$ cat config.mk
export PLATFORM = asap7
export DESIGN_NAME = marble_launcher
export DESIGN_NICKNAME = d
export VERILOG_FILES = /design/src/rtl/marble_pkg.sv /design/src/rtl/marble_launcher_flight_timer.sv /design/src/rtl/marble_launcher.sv
export SDC_FILE = /design/constraint.sdc
export NUM_CORES = 1
export LEC_CHECK = 0
export ABC_CLOCK_PERIOD_IN_PS = 490
export BUFFER_PORTS_ARGS = -buffer_cell BUFx2_ASAP7_75t_R
export CAP_MARGIN = 10
export CORE_MARGIN = 2.5
export CORE_UTILIZATION = 57
export CORNER = WC
export CTS_CLUSTER_DIAMETER = 25
export CTS_CLUSTER_SIZE = 40
export DETAILED_ROUTE_END_ITERATION = 6
export GPL_TIMING_DRIVEN = 0
export PLACE_DENSITY = 0.81
export SYNTH_ARGS = -nofsm -noshare
export SYNTH_HDL_FRONTEND = slang
export SYNTH_SLANG_ARGS = --single-unit
$ cat constraint.sdc
# times in ps, capacitances in fF
create_clock -name clk -period 490 [get_ports clk]
set_clock_uncertainty 15 [all_clocks]
set_input_delay 122.5 -clock clk [delete_from_list [all_inputs] [get_ports clk]]
set_output_delay 122.5 -clock clk [all_outputs]
set_load 0.5 [all_outputs]
$ cat src/rtl/marble_pkg.sv
// Shared types and constants for the marble board launcher.
package marble_pkg;

    typedef enum logic [1:0] {
        IDLE    = 2'd0,
        RELEASE = 2'd1,
        FLIGHT  = 2'd2,
        DONE    = 2'd3
    } state_t;

    localparam logic [1:0] DC_NONE      = 2'd0;
    localparam logic [1:0] DC_INTERCEPT = 2'd1;
    localparam logic [1:0] DC_EMPTY     = 2'd2;
    localparam logic [1:0] DC_TIMEOUT   = 2'd3;

endpackage

$ cat src/rtl/marble_launcher_flight_timer.sv
// Counts idle FLIGHT cycles; expired flags the last allowed cycle of a flight.
module flight_timer #(
    parameter int TIMEOUT = 255
) (
    input  logic clk,
    input  logic rst,
    input  logic clear,
    input  logic enable,
    output logic expired
);
    localparam int TW = (TIMEOUT > 1) ? $clog2(TIMEOUT) : 1;

    logic [TW-1:0] count_reg;

    always_ff @(posedge clk) begin
        if (rst || clear) begin
            count_reg <= '0;
        end else if (enable) begin
            count_reg <= count_reg + 1'b1;
        end
    end

    // Decoded from the registered count, so it is high only in the cycle the
    // count reaches TIMEOUT-1 while the flight is still idle.
    assign expired = enable && (count_reg == TW'(TIMEOUT - 1));

endmodule

$ cat src/rtl/marble_launcher.sv
// Releases one marble at a time and watches the levers until the run halts.
module marble_launcher
    import marble_pkg::*;
#(
    parameter int BLUE_INIT = 8,
    parameter int RED_INIT  = 8,
    parameter int CNT_W     = 4,
    parameter int TIMEOUT   = 255
) (
    input  logic             clk,
    input  logic             rst,
    input  logic             start,
    input  logic             first_red,
    input  logic             trig_left,
    input  logic             trig_right,
    input  logic             halted,
    output logic             o_blue,
    output logic             o_red,
    output logic [CNT_W-1:0] blue_left,
    output logic [CNT_W-1:0] red_left,
    output logic             busy,
    output logic             done,
    output logic [1:0]       done_code,
    output logic             err_double
);
    localparam logic [CNT_W-1:0] BLUE_FULL = CNT_W'(BLUE_INIT);
    localparam logic [CNT_W-1:0] RED_FULL  = CNT_W'(RED_INIT);

    state_t state_reg;
    logic   timer_clear;
    logic   timer_enable;
    logic   timer_expired;

    assign timer_clear  = (state_reg == RELEASE);
    assign timer_enable = (state_reg == FLIGHT) && !halted && !trig_left && !trig_right;

    flight_timer #(.TIMEOUT(TIMEOUT)) u_timer (
        .clk     (clk),
        .rst     (rst),
        .clear   (timer_clear),
        .enable  (timer_enable),
        .expired (timer_expired)
    );

    always_ff @(posedge clk) begin
        if (rst) begin
            state_reg  <= IDLE;
            o_blue     <= 1'b0;
            o_red      <= 1'b0;
            blue_left  <= BLUE_FULL;
            red_left   <= RED_FULL;
            busy       <= 1'b0;
            done       <= 1'b0;
            done_code  <= DC_NONE;
            err_double <= 1'b0;
        end else begin
            o_blue <= 1'b0;
            o_red  <= 1'b0;
            case (state_reg)
                IDLE, DONE: begin
                    if (start) begin
                        blue_left  <= BLUE_FULL;
                        red_left   <= RED_FULL;
                        done_code  <= DC_NONE;
                        err_double <= 1'b0;
                        if (first_red ? (RED_INIT == 0) : (BLUE_INIT == 0)) begin
                            state_reg <= DONE;
                            done      <= 1'b1;
                            busy      <= 1'b0;
                            done_code <= DC_EMPTY;
                        end else begin
                            state_reg <= RELEASE;
                            done      <= 1'b0;
                            busy      <= 1'b1;
                            if (first_red) begin
                                o_red    <= 1'b1;
                                red_left <= RED_FULL - 1'b1;
                            end else begin
                                o_blue    <= 1'b1;
                                blue_left <= BLUE_FULL - 1'b1;
                            end
                        end
                    end
                end
                RELEASE: begin
                    state_reg <= FLIGHT;
                end
                FLIGHT: begin
                    if (halted) begin
                        state_reg <= DONE;
                        busy      <= 1'b0;
                        done      <= 1'b1;
                        done_code <= DC_INTERCEPT;
                    end else if (trig_left) begin
                        // A simultaneous right trigger is flagged but resolved as left.
                        if (trig_right) begin
                            err_double <= 1'b1;
                        end
                        if (blue_left != '0) begin
                            o_blue    <= 1'b1;
                            blue_left <= blue_left - 1'b1;
                            state_reg <= RELEASE;
                        end else begin
                            state_reg <= DONE;
                            busy      <= 1'b0;
                            done      <= 1'b1;
                            done_code <= DC_EMPTY;
                        end
                    end else if (trig_right) begin
                        if (red_left != '0) begin
                            o_red     <= 1'b1;
                            red_left  <= red_left - 1'b1;
                            state_reg <= RELEASE;
                        end else begin
                            state_reg <= DONE;
                            busy      <= 1'b0;
                            done      <= 1'b1;
                            done_code <= DC_EMPTY;
                        end
                    end else if (timer_expired) begin
                        state_reg <= DONE;
                        busy      <= 1'b0;
                        done      <= 1'b1;
                        done_code <= DC_TIMEOUT;
                    end
                end
                default: state_reg <= IDLE;
            endcase
        end
    end

endmodule

; Word level (Yosys, flattened, before mapping)
; Cells that the tools add are included.
[op_classes]
addsub = 3
eq_ne = 14
n_mux = 61
n_reduce_logical = 18
[op_table]
columns = cell, n
row1 = $mux W4, 11
row2 = $mux W1, 28
row3 = $mux W2, 13
row4 = $pmux W4 S2, 2
row5 = $reduce_and A5 Y1, 3
row6 = $ne A2 B2 Y1 const B, 5
row7 = $ne A5 B5 Y1 const B, 2
row8 = $pmux W1 S2, 5
row9 = $add A8 B1 Y8 const B, 1
row10 = $eq A8 B8 Y1 const B, 1
row11 = $reduce_bool A4 Y1, 2
row12 = $sub A4 B1 Y4 const B, 2
row13 = $pmux W2 S3, 1
row14 = $reduce_and A6 Y1, 1
row15 = $eq A2 B2 Y1 const B, 2
row16 = $logic_and A1 B1 Y1, 4
row17 = $ne A2 B1 Y1 const B, 2
row18 = $ne A4 B4 Y1 const B, 1
row19 = $pmux W2 S2, 1
row20 = $logic_not A1 Y1, 3
row21 = $eq A2 B1 Y1 const B, 1
row22 = $logic_not A2 Y1, 1
row23 = $reduce_and A2 Y1, 1
row24 = $reduce_bool A2 Y1, 1
row25 = other kinds (2), 2
[word_totals]
ff_bits = 25
inputBits = 7
word_cells = 106

; Depth between registers and ports, before layout
; Gate-level depths: netlist (run 1).
[logic_depth]
ltp_word = 10
ltp_mapped = 7
depth_no_buf = 5

; Modules after synthesis
; From an unflattened synthesis (run 1), not the netlist that was laid out.
[unflattened]
cells_unflattened = 161
area_unflattened_um2 = 19.916
[by_module_without_submodules]
columns = mod, n_inst, cells_each, area_each_um2, seq_area_each_um2
row1 = marble_launcher, 1, 125, 14.784, 4.957
row2 = flight_timer, 1, 36, 5.132, 2.333

; Worst setup path after synthesis (run 1)
; Ideal clock, no wire load.
[synth_path]
path_type = input port to flip-flop
startpoint = in trig_right
endpoint = reg u_timer.count_reg[5]
arrival_ps = 433.5
required_ps = 446.5
path_slack_ps = 13.1
cell_stages = 6
path_buffers = 1
path_cell_list = OR2x2 -> OR5x1 -> BUFx3 -> OR5x1 -> XOR2x2 -> AND2x2
[synth_via]
elab_chain_len = 2
[synth_rtl]
columns = item, line
row1 = "start, declared", marble_launcher.sv:15  ; input logic trig_right,
row2 = $logic_not A1 Y1, marble_launcher.sv:35  ; assign timer_enable = (state_reg == FLIGHT) && !halted && !trig_left && !trig_right;
row3 = $logic_and A1 B1 Y1, marble_launcher.sv:35
row4 = "end signal, assigned", marble_launcher_flight_timer.sv:19  ; count_reg <= count_reg + 1'b1;
row5 = "end, declared", marble_launcher_flight_timer.sv:13  ; logic [TW-1:0] count_reg;
; No other way between the ends.
; A chain may end at the register's enable or synchronous reset.

; Worst setup path after layout (run 1)
[layout_path]
startpoint = reg state_reg[0]
endpoint = reg u_timer.count_reg[5]
[layout_via]
elab_chain_len = 4
elab_cells_between_ends = 6
cone_classes = 2 x eq/ne / 4 x reduce/logical
[layout_rtl]
columns = item, line
row1 = "start, declared", marble_launcher.sv:29  ; state_t state_reg;
row2 = "start signal, assigned", marble_launcher.sv:47  ; state_reg <= IDLE;
row3 = "start signal, assigned", marble_launcher.sv:67  ; state_reg <= DONE;
row4 = "start signal, assigned", marble_launcher.sv:72  ; state_reg <= RELEASE;
row5 = $eq A2 B2 Y1, marble_launcher.sv:35
row6 = $logic_and A1 B1 Y1 (3 in a row), marble_launcher.sv:35
; Several ways; a longest one is shown, not always the timed one.

==> flow_metrics.py, run 1 <==
metrics = {
    "critical_path": {
        "cp_slowest_cell": "DFFHQNx1",
        "startpoint": "state_reg[0]$_SDFFE_PP0P_",
        "worstSetupEndpoint": "u_timer.count_reg[5]$_SDFFE_PP0P_",
        "reg2reg_to": "u_timer.count_reg[5]$_SDFFE_PP0P_",
        "r2r_setup_slack_ps": 28,
        "path_class": "flip-flop to flip-flop",
        "cp_slowest_stage_delay_ps": 101,
        "start_kind": "flip-flop",
        "worst-path-stages": 6,
        "critPathBufInv": 2,
        "r2r_start": "state_reg[0]$_SDFFE_PP0P_",
        "critPathArrivalTime_ps": 502,
        "path_max_fanout": 7,
        "worst_setup_path_end_kind": "flip-flop",
        "ff2ff_path_depth": 6,
        "crit_chain": "INVx1 > OR5x1 > BUFx3 > OR5x1 > XOR2x2 > AND2x2",
        "cp.required_ps": 530,
        "cp_top_family": "simple AND/OR/NAND/NOR gates",
        "critPathMostFrequentCell": "OR5x1",
    },
    "final_layout": {
        "stdcell_count": 224,
        "antenna_cells": 0,
        "fin_area_um2": 22.6,
        "final_nets": 192,
        "largest_register_ffs": 8,
        "drive_gt1_share_pct": 32.1,
        "fillers": 179,
        "area_delta_synth_final_pct": 15.2,
        "fin_util_pct": 72.5,
    },
    "sta": {
        "min_period_ps": 462,
        "drv_slew": 0,
        "relSlewSlack_pct": 67.1,
        "setup-tns-final_ps": 0,
        "worst_pin_slew_ps": 105,
        "timing.fmax_mhz": 2170,
        "hold_ws_ps": 70.4,
        "setup_viol_count_final": 0,
        "hold_viol": 0,
        "fin_ws_ps": 28.4,
        "rsz0062_at_grt": "false",
        "finalCritPeriodShare_pct": 94.2,
    },
    "floorplan": {
        "row_count": 20,
        "die_y_um": 10.9,
        "start_util_pct": 62.9,
        "die_x_um": 10.9,
        "dieArea_um2": 118,
        "core_um2": 31.2,
        "ios": 22,
    },
    "clock_tree": {
        "numClockSinks": 25,
        "htreeDepth": 1,
        "cts.path.max_buffers": 2,
        "cts-root-buf": "BUFx2",
        "ctsResizeCount": 0,
        "post-cts-setup-buffers": 0,
        "ctsHoldBuffers": 0,
        "path_clk_slew_ps": 62,
        "cts-buffers-inserted": 3,
        "tritoncts": "done",
        "insertion_delay_ps": 74,
    },
    "worst_hold_path": {
        "min_path_type": "flip-flop to flip-flop",
        "hold_start": "busy$_SDFFE_PP0P_",
    },
    "place": {
        "dp_cells": 220,
        "placed_area_um2": 22.3,
        "gp_congestion": 0.472,
        "pre_cts_ws_ps": -39.3,
        "portBuffers": 21,
        "dp_hpwl_um": 296,
    },
    "global_routing": {
        "grt_pass1_wl_um": 634,
        "grt_pass1_vias": 1394,
        "grt_overflow": 0,
        "grt_max_degree": 14,
        "grt_use_total_pct": 3.93,
    },
    "detailed_routing": {
        "viasPerCell": 6.61,
        "vias": 1480,
        "first_pass_iters": 2,
        "routedWlPerCell_um": 1.65,
        "first_iter_violations": 36,
        "drc": 0,
        "ant_nets": 0,
        "wirelength_um": 369,
    },
    "synth": {
        "ys_ff_latch": 25,
        "synth_cell_type_count": 28,
        "synth-simple-area-share_pct": 25.7,
        "netlist_top_cells_area": "DFFHQNx1 37%, AO21x1 7.1%, INVx1 5.8%, AND3x1 4.5%, AND2x2 3.6%",
        "yosysWarnings": 1,
        "synth-async-reset-ratio_pct": 0,
        "synthDominantCellAreaShare_pct": 37.1,
        "yosys.area.top_type": "DFFHQNx1",
        "ys_seq_area_share_pct": 37.1,
        "synth-compound-area-share_pct": 22.4,
        "synth_xor_area_share_pct": 4.90,
        "synth_comb_area_leader": "simple AND/OR/NAND/NOR gates",
        "synthAdderAreaFrac_pct": 0.669,
        "ys.flop_type": "DFFHQNx1",
        "synthCells": 159,
        "synth_fp_nets": 166,
        "synth_area_um2": 19.6,
        "syn_area_per_cell_um2": 0.123,
    },
    "job": {
        "cap_violations": 0,
    },
    "power_and_ir_drop": {
        "peakVddDrop_v": 0.00456,
        "p_leak_nw": 264,
        "p_total_mw": 0.110,
        "pwr_density_cell_nw_per_um2": 4880,
    },
    "status": {
        "outcome": "complete, no violations",
    },
}
-- cell usage in the layout (no fill, tap or decap), drive strengths merged --
cell type	netlist	routed
NOR2	7	7
OAI22	1	1
OA211	6	6
OR3	7	7
AND5	2	2
XNOR2	2	2
INV	26	26
OAI21	5	5
AND3	10	10
OA21	1	1
NAND3	2	2
OR5	4	4
AND4	4	4
BUF	9	34
AOI221	1	1
AOI211	3	3
AO21	16	16
AO221	1	1
MAJ	1	1
NAND2	4	4
OR4	2	2
AO32	3	3
AND2	8	8
DFFHQN	25	25
AOI21	2	2
OR2	3	3
XOR2	4	4
-- cells in the mapped netlist (4+ instances only) --
cell,n
NAND2x1,4
NOR2x1,7
OR5x1,4
AND3x1,10
AO21x1,16
OAI21x1,5
OR3x1,7
OA211x2,6
INVx1,26
BUFx2,8
AND4x1,4
AND2x2,8
DFFHQNx1,25
XOR2x2,4
-- layer usage --
metal | part of all wire [%] | routed length (um) | GRT usage (%) | up-vias
M1 | - | - | - | 600
M2 | 38 | 140 | 8.56 | 770
M3 | 45 | 167 | 7.14 | 100
M4 | 15 | 54 | 2.52 | 10
M5 | 1.6 | 6 | 1.01 | 0
M6 | 0 | 0 | 0 | 0
M7 | 0 | 0 | 0 | -
-- where the power goes --
part           switching (mW)  internal [mW]
combinational          0.0170         0.0170
sequential            0.00291         0.0532
clock                  0.0136        0.00650
total                  0.0335         0.0767
-- kinds of logic after synthesis --
kind of cell / after synthesis
AO/OA/AOI/OAI: 39
XOR/XNOR: 6
flip-flops: 25
AND/OR/NAND/NOR: 53
buffers and inverters: 35
adder cells (fa/ha/maj): 1
-- how the worst min path moves through the flow --
stage / slack [ps] / end / cells past startpoint
after global placement: 71 / busy$_SDFFE_PP0P_ / 1
after global routing: 70 / o_blue$_SDFF_PP0_ / 3
after detailed placement: 70 / busy$_SDFFE_PP0P_ / 1
after CTS: 71 / busy$_SDFFE_PP0P_ / 1
final: 70 / busy$_SDFFE_PP0P_ / 1
after floorplan: 68 / busy$_SDFFE_PP0P_ / 1
-- cell type report --
type / count / area, um^2 / area share (%)
multi-input cells: 99 / 10.5 / 46.6
flip-flops and latches: 25 / 7.29 / 32.2
repair buffers: 21 / 1.53 / 6.77
well taps: 40 / 1.17 / 5.16
inverters: 26 / 1.14 / 5.03
plain buffers: 9 / 0.671 / 2.97
clock buffers: 4 / 0.292 / 1.29
Power figures use the tool's default switching activity.
==> inputs of run 2 (changes only) <==
ABC_AREA = 1   (was default)
CORE_UTILIZATION = 58   (was 57)
CTS_CLUSTER_DIAMETER = 30   (was 25)
==> run 2 against run 1 <==
  * Design area up 23%
  * Register-to-register slack better by 23 ps
  * Largest cell class unchanged
  * Critical path type unchanged
  * Sequential cell count unchanged
  * Hold slack worse by 8.2 ps
  * Worst setup slack better by 23 ps
  * Total power up 33%
  * Non-clock buffer count down 6
  * Clock-buffer cell count unchanged
  * Sequential share of layout area down 6.0 points
  * Area after synthesis up 25%
  * Core utilization down 2.9 points
  * Die area up 12%
==> flow_metrics.py, run 2 <==
metrics = {
    "status": {
        "outcome": "complete, no violations",
    },
    "clock_tree": {
        "ctsResizeCount": 0,
        "post-cts-setup-buffers": 0,
        "cts.path.max_buffers": 2,
        "path_clk_slew_ps": 68,
        "cts-buffers-inserted": 3,
        "numClockSinks": 25,
        "tritoncts": "done",
        "htreeDepth": 1,
        "insertion_delay_ps": 75,
        "ctsHoldBuffers": 0,
        "cts-root-buf": "BUFx2",
    },
    "synth": {
        "synth_area_um2": 24.5,
        "ys_seq_area_share_pct": 29.7,
        "ys_ff_latch": 25,
        "syn_area_per_cell_um2": 0.118,
        "yosys.area.top_type": "DFFHQNx1",
        "synth_most_common_cell": "INVx1",
        "yosysWarnings": 1,
        "ys.flop_type": "DFFHQNx1",
        "synth_fp_nets": 214,
        "netlist_top_cells_area": "DFFHQNx1 30%, AOI21x1 10%, NAND2x1 9.6%, NOR2x1 7.1%, INVx1 6.2%",
        "synth-async-reset-ratio_pct": 0,
        "synth_cell_type_count": 27,
        "synthCells": 207,
        "synth_common_cells": "35 x INVx1, 27 x NAND2x1, 25 x DFFHQNx1",
        "synthDominantCellAreaShare_pct": 29.7,
    },
    "global_routing": {
        "grt_max_degree": 15,
        "grt_pass1_vias": 1523,
        "grt_overflow": 0,
        "grt_use_total_pct": 3.74,
        "grt_pass1_wl_um": 668,
    },
    "critical_path": {
        "ff2ff_path_depth": 9,
        "r2r_setup_slack_ps": 51,
        "path_max_fanout": 10,
        "start_kind": "flip-flop",
        "r2r_start": "state_reg[0]$_SDFFE_PP0P_",
        "worst_setup_path_end_kind": "flip-flop",
        "path_class": "flip-flop to flip-flop",
        "startpoint": "state_reg[0]$_SDFFE_PP0P_",
        "worstSetupEndpoint": "done_code[0]$_SDFFE_PP0P_",
        "critPathArrivalTime_ps": 477,
        "reg2reg_to": "done_code[0]$_SDFFE_PP0P_",
        "cp.required_ps": 528,
    },
    "final_layout": {
        "stdcell_count": 277,
        "fillers": 222,
        "seq_area_um2": 7.29,
        "fin_area_um2": 27.7,
        "layout_common_cells": "35 x INVx1, 27 x NAND2x1, 25 x BUFx2, 25 x DFFHQNx1, 21 x AOI21x1",
        "multi_input_area_um2": 15.0,
        "final_nets": 239,
        "drive_gt1_share_pct": 26.8,
        "area_delta_synth_final_pct": 13.1,
        "layout_commonest_cell": "INVx1",
        "largest_register_ffs": 8,
        "antenna_cells": 0,
    },
    "power_and_ir_drop": {
        "peakVddDrop_v": 0.00196,
        "seq_power_share_pct": 41.1,
        "p_leak_nw": 322,
        "power_switching_mw": 0.0540,
        "swShare_pct": 36.7,
        "p_comb_share_pct": 41.2,
        "pwr_density_cell_nw_per_um2": 5310,
        "p_total_mw": 0.147,
        "p_int_mw": 0.0930,
        "pwr-share-clk_pct": 17.7,
    },
    "floorplan": {
        "dieArea_um2": 132,
        "die_x_um": 11.5,
        "row_count": 23,
        "ios": 22,
        "core_um2": 39.9,
        "start_util_pct": 61.5,
        "die_y_um": 11.5,
    },
    "place": {
        "placed_area_um2": 27.3,
        "dp_cells": 273,
        "gp_congestion": 0.502,
        "pre_cts_ws_ps": 58.7,
        "dp_hpwl_um": 333,
        "portBuffers": 20,
    },
    "detailed_routing": {
        "first_pass_iters": 3,
        "ant_nets": 0,
        "routedWlPerCell_um": 1.43,
        "viasPerCell": 5.90,
        "wirelength_um": 396,
        "vias": 1633,
        "drc": 0,
        "first_iter_violations": 45,
    },
    "job": {
        "cap_violations": 0,
    },
    "sta": {
        "drv_slew": 0,
        "setup_viol_count_final": 0,
        "timing.fmax_mhz": 2280,
        "worst_pin_slew_ps": 135,
        "rsz0062_at_grt": "false",
        "finalCritPeriodShare_pct": 89.5,
        "fin_ws_ps": 51.4,
        "relSlewSlack_pct": 57.9,
        "min_period_ps": 439,
        "setup-tns-final_ps": 0,
        "hold_viol": 0,
    },
    "worst_hold_path": {
        "min_path_type": "input pin to flip-flop",
    },
}
## run 2: cells by family (layout without fill, tap and decap cells)
family | Yosys count | count (layout) | share of synthesized area [%]
AND/OR/NAND/NOR | 79 | 79 | 33.2
AO/OA/AOI/OAI | 57 | 57 | 25.1
buffers and inverters | 42 | 66 | 9.27
flip-flops | 25 | 25 | 29.7
XOR/XNOR | 4 | 4 | 2.62
## run 2: cell type report
type / instances / share of cell area [%]
well taps: 46 / 4.83
flip-flops and latches: 25 / 26.3
repair buffers: 20 / 5.25
inverters: 38 / 6.20
multi-input cells: 140 / 53.9
plain buffers: 4 / 2.00
clock buffers: 4 / 1.52
## run 2: how the worst min path moves through the flow
stage                                  startpoint                        to  slack (ps)  cells past startpoint
final                                         rst  red_left[3]$_SDFFE_PP1P_          62                      3
after floorplan           err_double$_SDFFE_PP0P_   err_double$_SDFFE_PP0P_          70                      1
after global routing                          rst  red_left[3]$_SDFFE_PP1P_          61                      3
after CTS                                     rst  red_left[3]$_SDFFE_PP1P_          61                      3
after detailed placement  err_double$_SDFFE_PP0P_   err_double$_SDFFE_PP0P_          74                      1
after global placement    err_double$_SDFFE_PP0P_   err_double$_SDFFE_PP0P_          74                      1
## run 2: worst max-delay path, stage by stage, from the launching register on
cell	delay (ps)
DFFHQNx1	133
INVx3	30
NOR2x2	26
BUFx6f	41
AND3x4	44
BUFx12f	28
AOI21x1	25
NAND2x2	32
OAI21x1	22
AOI21x1	18
## run 2: routing by layer
layer / wire length [um] / global-route usage (%) / up-vias / part of all wire (%)
M7: 0 / 0 / - / 0
M6: 0 / 0 / 0 / 0
M5: 15 / 1.21 / 0 / 3.8
M4: 48 / 1.99 / 15 / 12
M3: 172 / 6.67 / 80 / 43
M2: 159 / 8.42 / 838 / 40
M1: - / - / 700 / -
## run 2: power by group through the flow
stage                     sequential [mW]  combinational (mW)  clock [mW]
after global routing               0.0609              0.0646      0.0279
after floorplan                    0.0623              0.0513           0
after global placement             0.0626              0.0611           0
after CTS                          0.0606              0.0615      0.0268
after detailed placement           0.0627              0.0612           0
final                              0.0606              0.0607      0.0261
## run 2: through the flow
| step | hold slack [ps] | util (%) |
|---|---|---|
| 2_1_floorplan | 69.9 | - |
| 3_3_place_gp | 73.6 | 68.5 |
| 3_5_place_dp | 74.3 | 68.5 |
| 4_1_cts | 61.4 | 69.5 |
| 5_1_grt | 61.1 | 69.5 |
| 6_report | 62.2 | 69.5 |
==> inputs of run 3 (changes only) <==
CTS_CLUSTER_DIAMETER = default   (was 30)
SYNTH_HIERARCHICAL = 1   (was default)
SYNTH_MINIMUM_KEEP_SIZE = 0   (was default)
==> run 3 against run 2 <==
  * First-iteration DRC count shrank 27%
  * Cell count decreased by 4.3%
  * Global-route usage grew 0.46 points
  * Sequential cell count stayed put
  * Hold slack gained 13 ps
  * Design area is 1.5% lower
==> flow_metrics.py, run 3 <==
metrics = {
    "critical_path": {
        "cp.required_ps": 531,
        "worst_setup_path_end_kind": "flip-flop",
        "path_max_fanout": 5,
        "critPathArrivalTime_ps": 511,
        "ff2ff_path_depth": 11,
        "r2r_start": "state_reg[1]$_SDFFE_PP0P_",
        "reg2reg_to": "state_reg[0]$_SDFFE_PP0P_",
        "r2r_setup_slack_ps": 20,
        "startpoint": "state_reg[1]$_SDFFE_PP0P_",
        "path_class": "flip-flop to flip-flop",
        "worstSetupEndpoint": "state_reg[0]$_SDFFE_PP0P_",
        "start_kind": "flip-flop",
    },
    "power_and_ir_drop": {
        "peakVddDrop_v": 0.00297,
        "p_leak_nw": 307,
        "p_total_mw": 0.212,
        "pwr_density_cell_nw_per_um2": 7770,
    },
    "detailed_routing": {
        "routedWlPerCell_um": 1.60,
        "vias": 1586,
        "ant_nets": 0,
        "viasPerCell": 5.98,
        "first_pass_iters": 2,
        "first_iter_violations": 33,
        "wirelength_um": 424,
        "drc": 0,
    },
    "clock_tree": {
        "cts-root-buf": "BUFx2",
        "path_clk_slew_ps": 65,
        "htreeDepth": 1,
        "tritoncts": "done",
        "numClockSinks": 25,
        "ctsResizeCount": 0,
        "ctsHoldBuffers": 0,
        "cts-buffers-inserted": 3,
        "insertion_delay_ps": 74,
        "cts.path.max_buffers": 2,
    },
    "floorplan": {
        "row_count": 22,
        "ios": 22,
        "die_y_um": 11.4,
        "start_util_pct": 62.7,
        "die_x_um": 11.4,
        "core_um2": 37.5,
        "dieArea_um2": 129,
    },
    "place": {
        "portBuffers": 21,
        "dp_cells": 254,
        "placed_area_um2": 26.4,
        "gp_congestion": 0.503,
        "dp_hpwl_um": 348,
    },
    "global_routing": {
        "grt_pass1_wl_um": 705,
        "grt_pass1_vias": 1581,
        "grt_use_total_pct": 4.20,
        "grt_max_degree": 14,
        "grt_overflow": 0,
    },
    "final_layout": {
        "stdcell_count": 265,
        "area_delta_synth_final_pct": 16.2,
        "final_nets": 229,
        "layout_commonest_cell": "BUFx2",
        "fillers": 220,
        "drive_gt1_share_pct": 34.8,
        "antenna_cells": 0,
        "fin_area_um2": 27.3,
        "largest_register_ffs": 8,
        "layout_common_cells": "33 x BUFx2, 29 x INVx1, 25 x DFFHQNx1, 20 x NAND2x1, 15 x NOR2x1",
        "fin_util_pct": 72.8,
    },
    "sta": {
        "min_period_ps": 470,
        "timing.fmax_mhz": 2130,
        "drv_slew": 0,
        "hold_viol": 0,
        "worst_pin_slew_ps": 121,
        "relSlewSlack_pct": 62.1,
        "setup_viol_count_final": 0,
        "rsz0062_at_grt": "false",
        "finalCritPeriodShare_pct": 96.0,
    },
    "synth": {
        "synth-async-reset-ratio_pct": 0,
        "synth_fp_nets": 196,
        "synth_comb_area_leader": "simple AND/OR/NAND/NOR gates",
        "synth_cell_type_count": 25,
        "synth_common_cells": "29 x INVx1, 25 x DFFHQNx1, 20 x NAND2x1",
        "syn_area_per_cell_um2": 0.124,
        "synth-compound-area-share_pct": 22.3,
        "ys.flop_type": "DFFHQNx1",
        "yosys.area.top_type": "DFFHQNx1",
        "netlist_top_cells_area": "DFFHQNx1 31%, NAND2x1 7.4%, AOI21x1 6.9%, OAI21x1 6.9%, NOR2x1 5.6%",
        "ys_seq_area_share_pct": 31.0,
        "synthCells": 189,
        "synth-simple-area-share_pct": 36.0,
        "yosysWarnings": 33,
        "synthDominantCellAreaShare_pct": 31.0,
        "synth_most_common_cell": "INVx1",
        "synthAdderAreaFrac_pct": 0,
        "synth_area_um2": 23.5,
        "synth_xor_area_share_pct": 2.73,
        "ys_ff_latch": 25,
    },
    "status": {
        "outcome": "complete, no violations",
    },
    "worst_hold_path": {
        "min_path_type": "input pin to flip-flop",
    },
    "job": {
        "cap_violations": 0,
    },
}
[run 3: worst min path at each step]
stage / depth (start not counted) / start / end
finish: 3 / first_red / blue_left[3]$_SDFFE_PP1P_
detailed placement: 3 / busy$_SDFFE_PP0P_ / busy$_SDFFE_PP0P_
CTS: 3 / rst / done_code[1]$_SDFFE_PP0P_
global placement: 3 / done$_SDFFE_PP0P_ / done$_SDFFE_PP0P_
global route: 3 / first_red / blue_left[3]$_SDFFE_PP1P_
floorplan: 3 / busy$_SDFFE_PP0P_ / busy$_SDFFE_PP0P_
[run 3: cells by family after synthesis]
family	count (synthesis)
DFF	25
xor gates and xnor gates	4
AOI/OAI and AO/OA	47
buffers and inverters	38
and+or+nand+nor	75
[run 3: where the power goes]
group	switching (mW)	internal [mW]	leakage, nW
logic	0.0685	0.0512	236
clock network	0.0140	0.00650	3.77
registers	0.00733	0.0645	67.2
[run 3: layout make-up]
class / count / area, um^2 / share of cell area (%)
repair buffers: 28 / 2.11 / 7.74
clock buffers: 4 / 0.292 / 1.07
inverters: 36 / 1.74 / 6.35
well taps: 44 / 1.28 / 4.70
multi-input cells: 126 / 14.5 / 52.9
flip-flops and latches: 25 / 7.29 / 26.7
plain buffers: 2 / 0.146 / 0.534
[run 3: metrics by stage]
stage               hold slack (ps)  TNS [ps]  worst slack, ps
global route                   72.9         0             5.61
global placement               77.5      -276            -61.9
finish                         75.5         0             19.6
detailed placement             78.8      -306            -66.8
floorplan                      76.7      -116            -33.7
CTS                            73.8         0             1.06
[run 3: critical path, cell delays in order, from the launching register on]
cell,delay [ps]
DFFHQNx1,106
INVx3,22
NAND2x2,18
NOR2x2,19
AND2x4,38
AND2x4,30
AND4x1,44
NOR2x1,28
NAND2x1,23
NOR2x1,23
NOR3x1,40
OA21x2,45
[run 3: timing repair]
action | in CTS | in global routing
endpoints found under the setup margin | 7 | 1
setup buffers | 4 | 3
pin swaps | 3 | 2
[run 3: metal layers]
metal | GRT usage, % | routed length, um | part of all wire, %
M7 | 0 | 0 | 0
M3 | 8.47 | 210 | 50
M5 | 1.30 | 15 | 3.5
M2 | 8.56 | 160 | 38
M4 | 2.00 | 37 | 8.7
M6 | 0 | 0 | 0
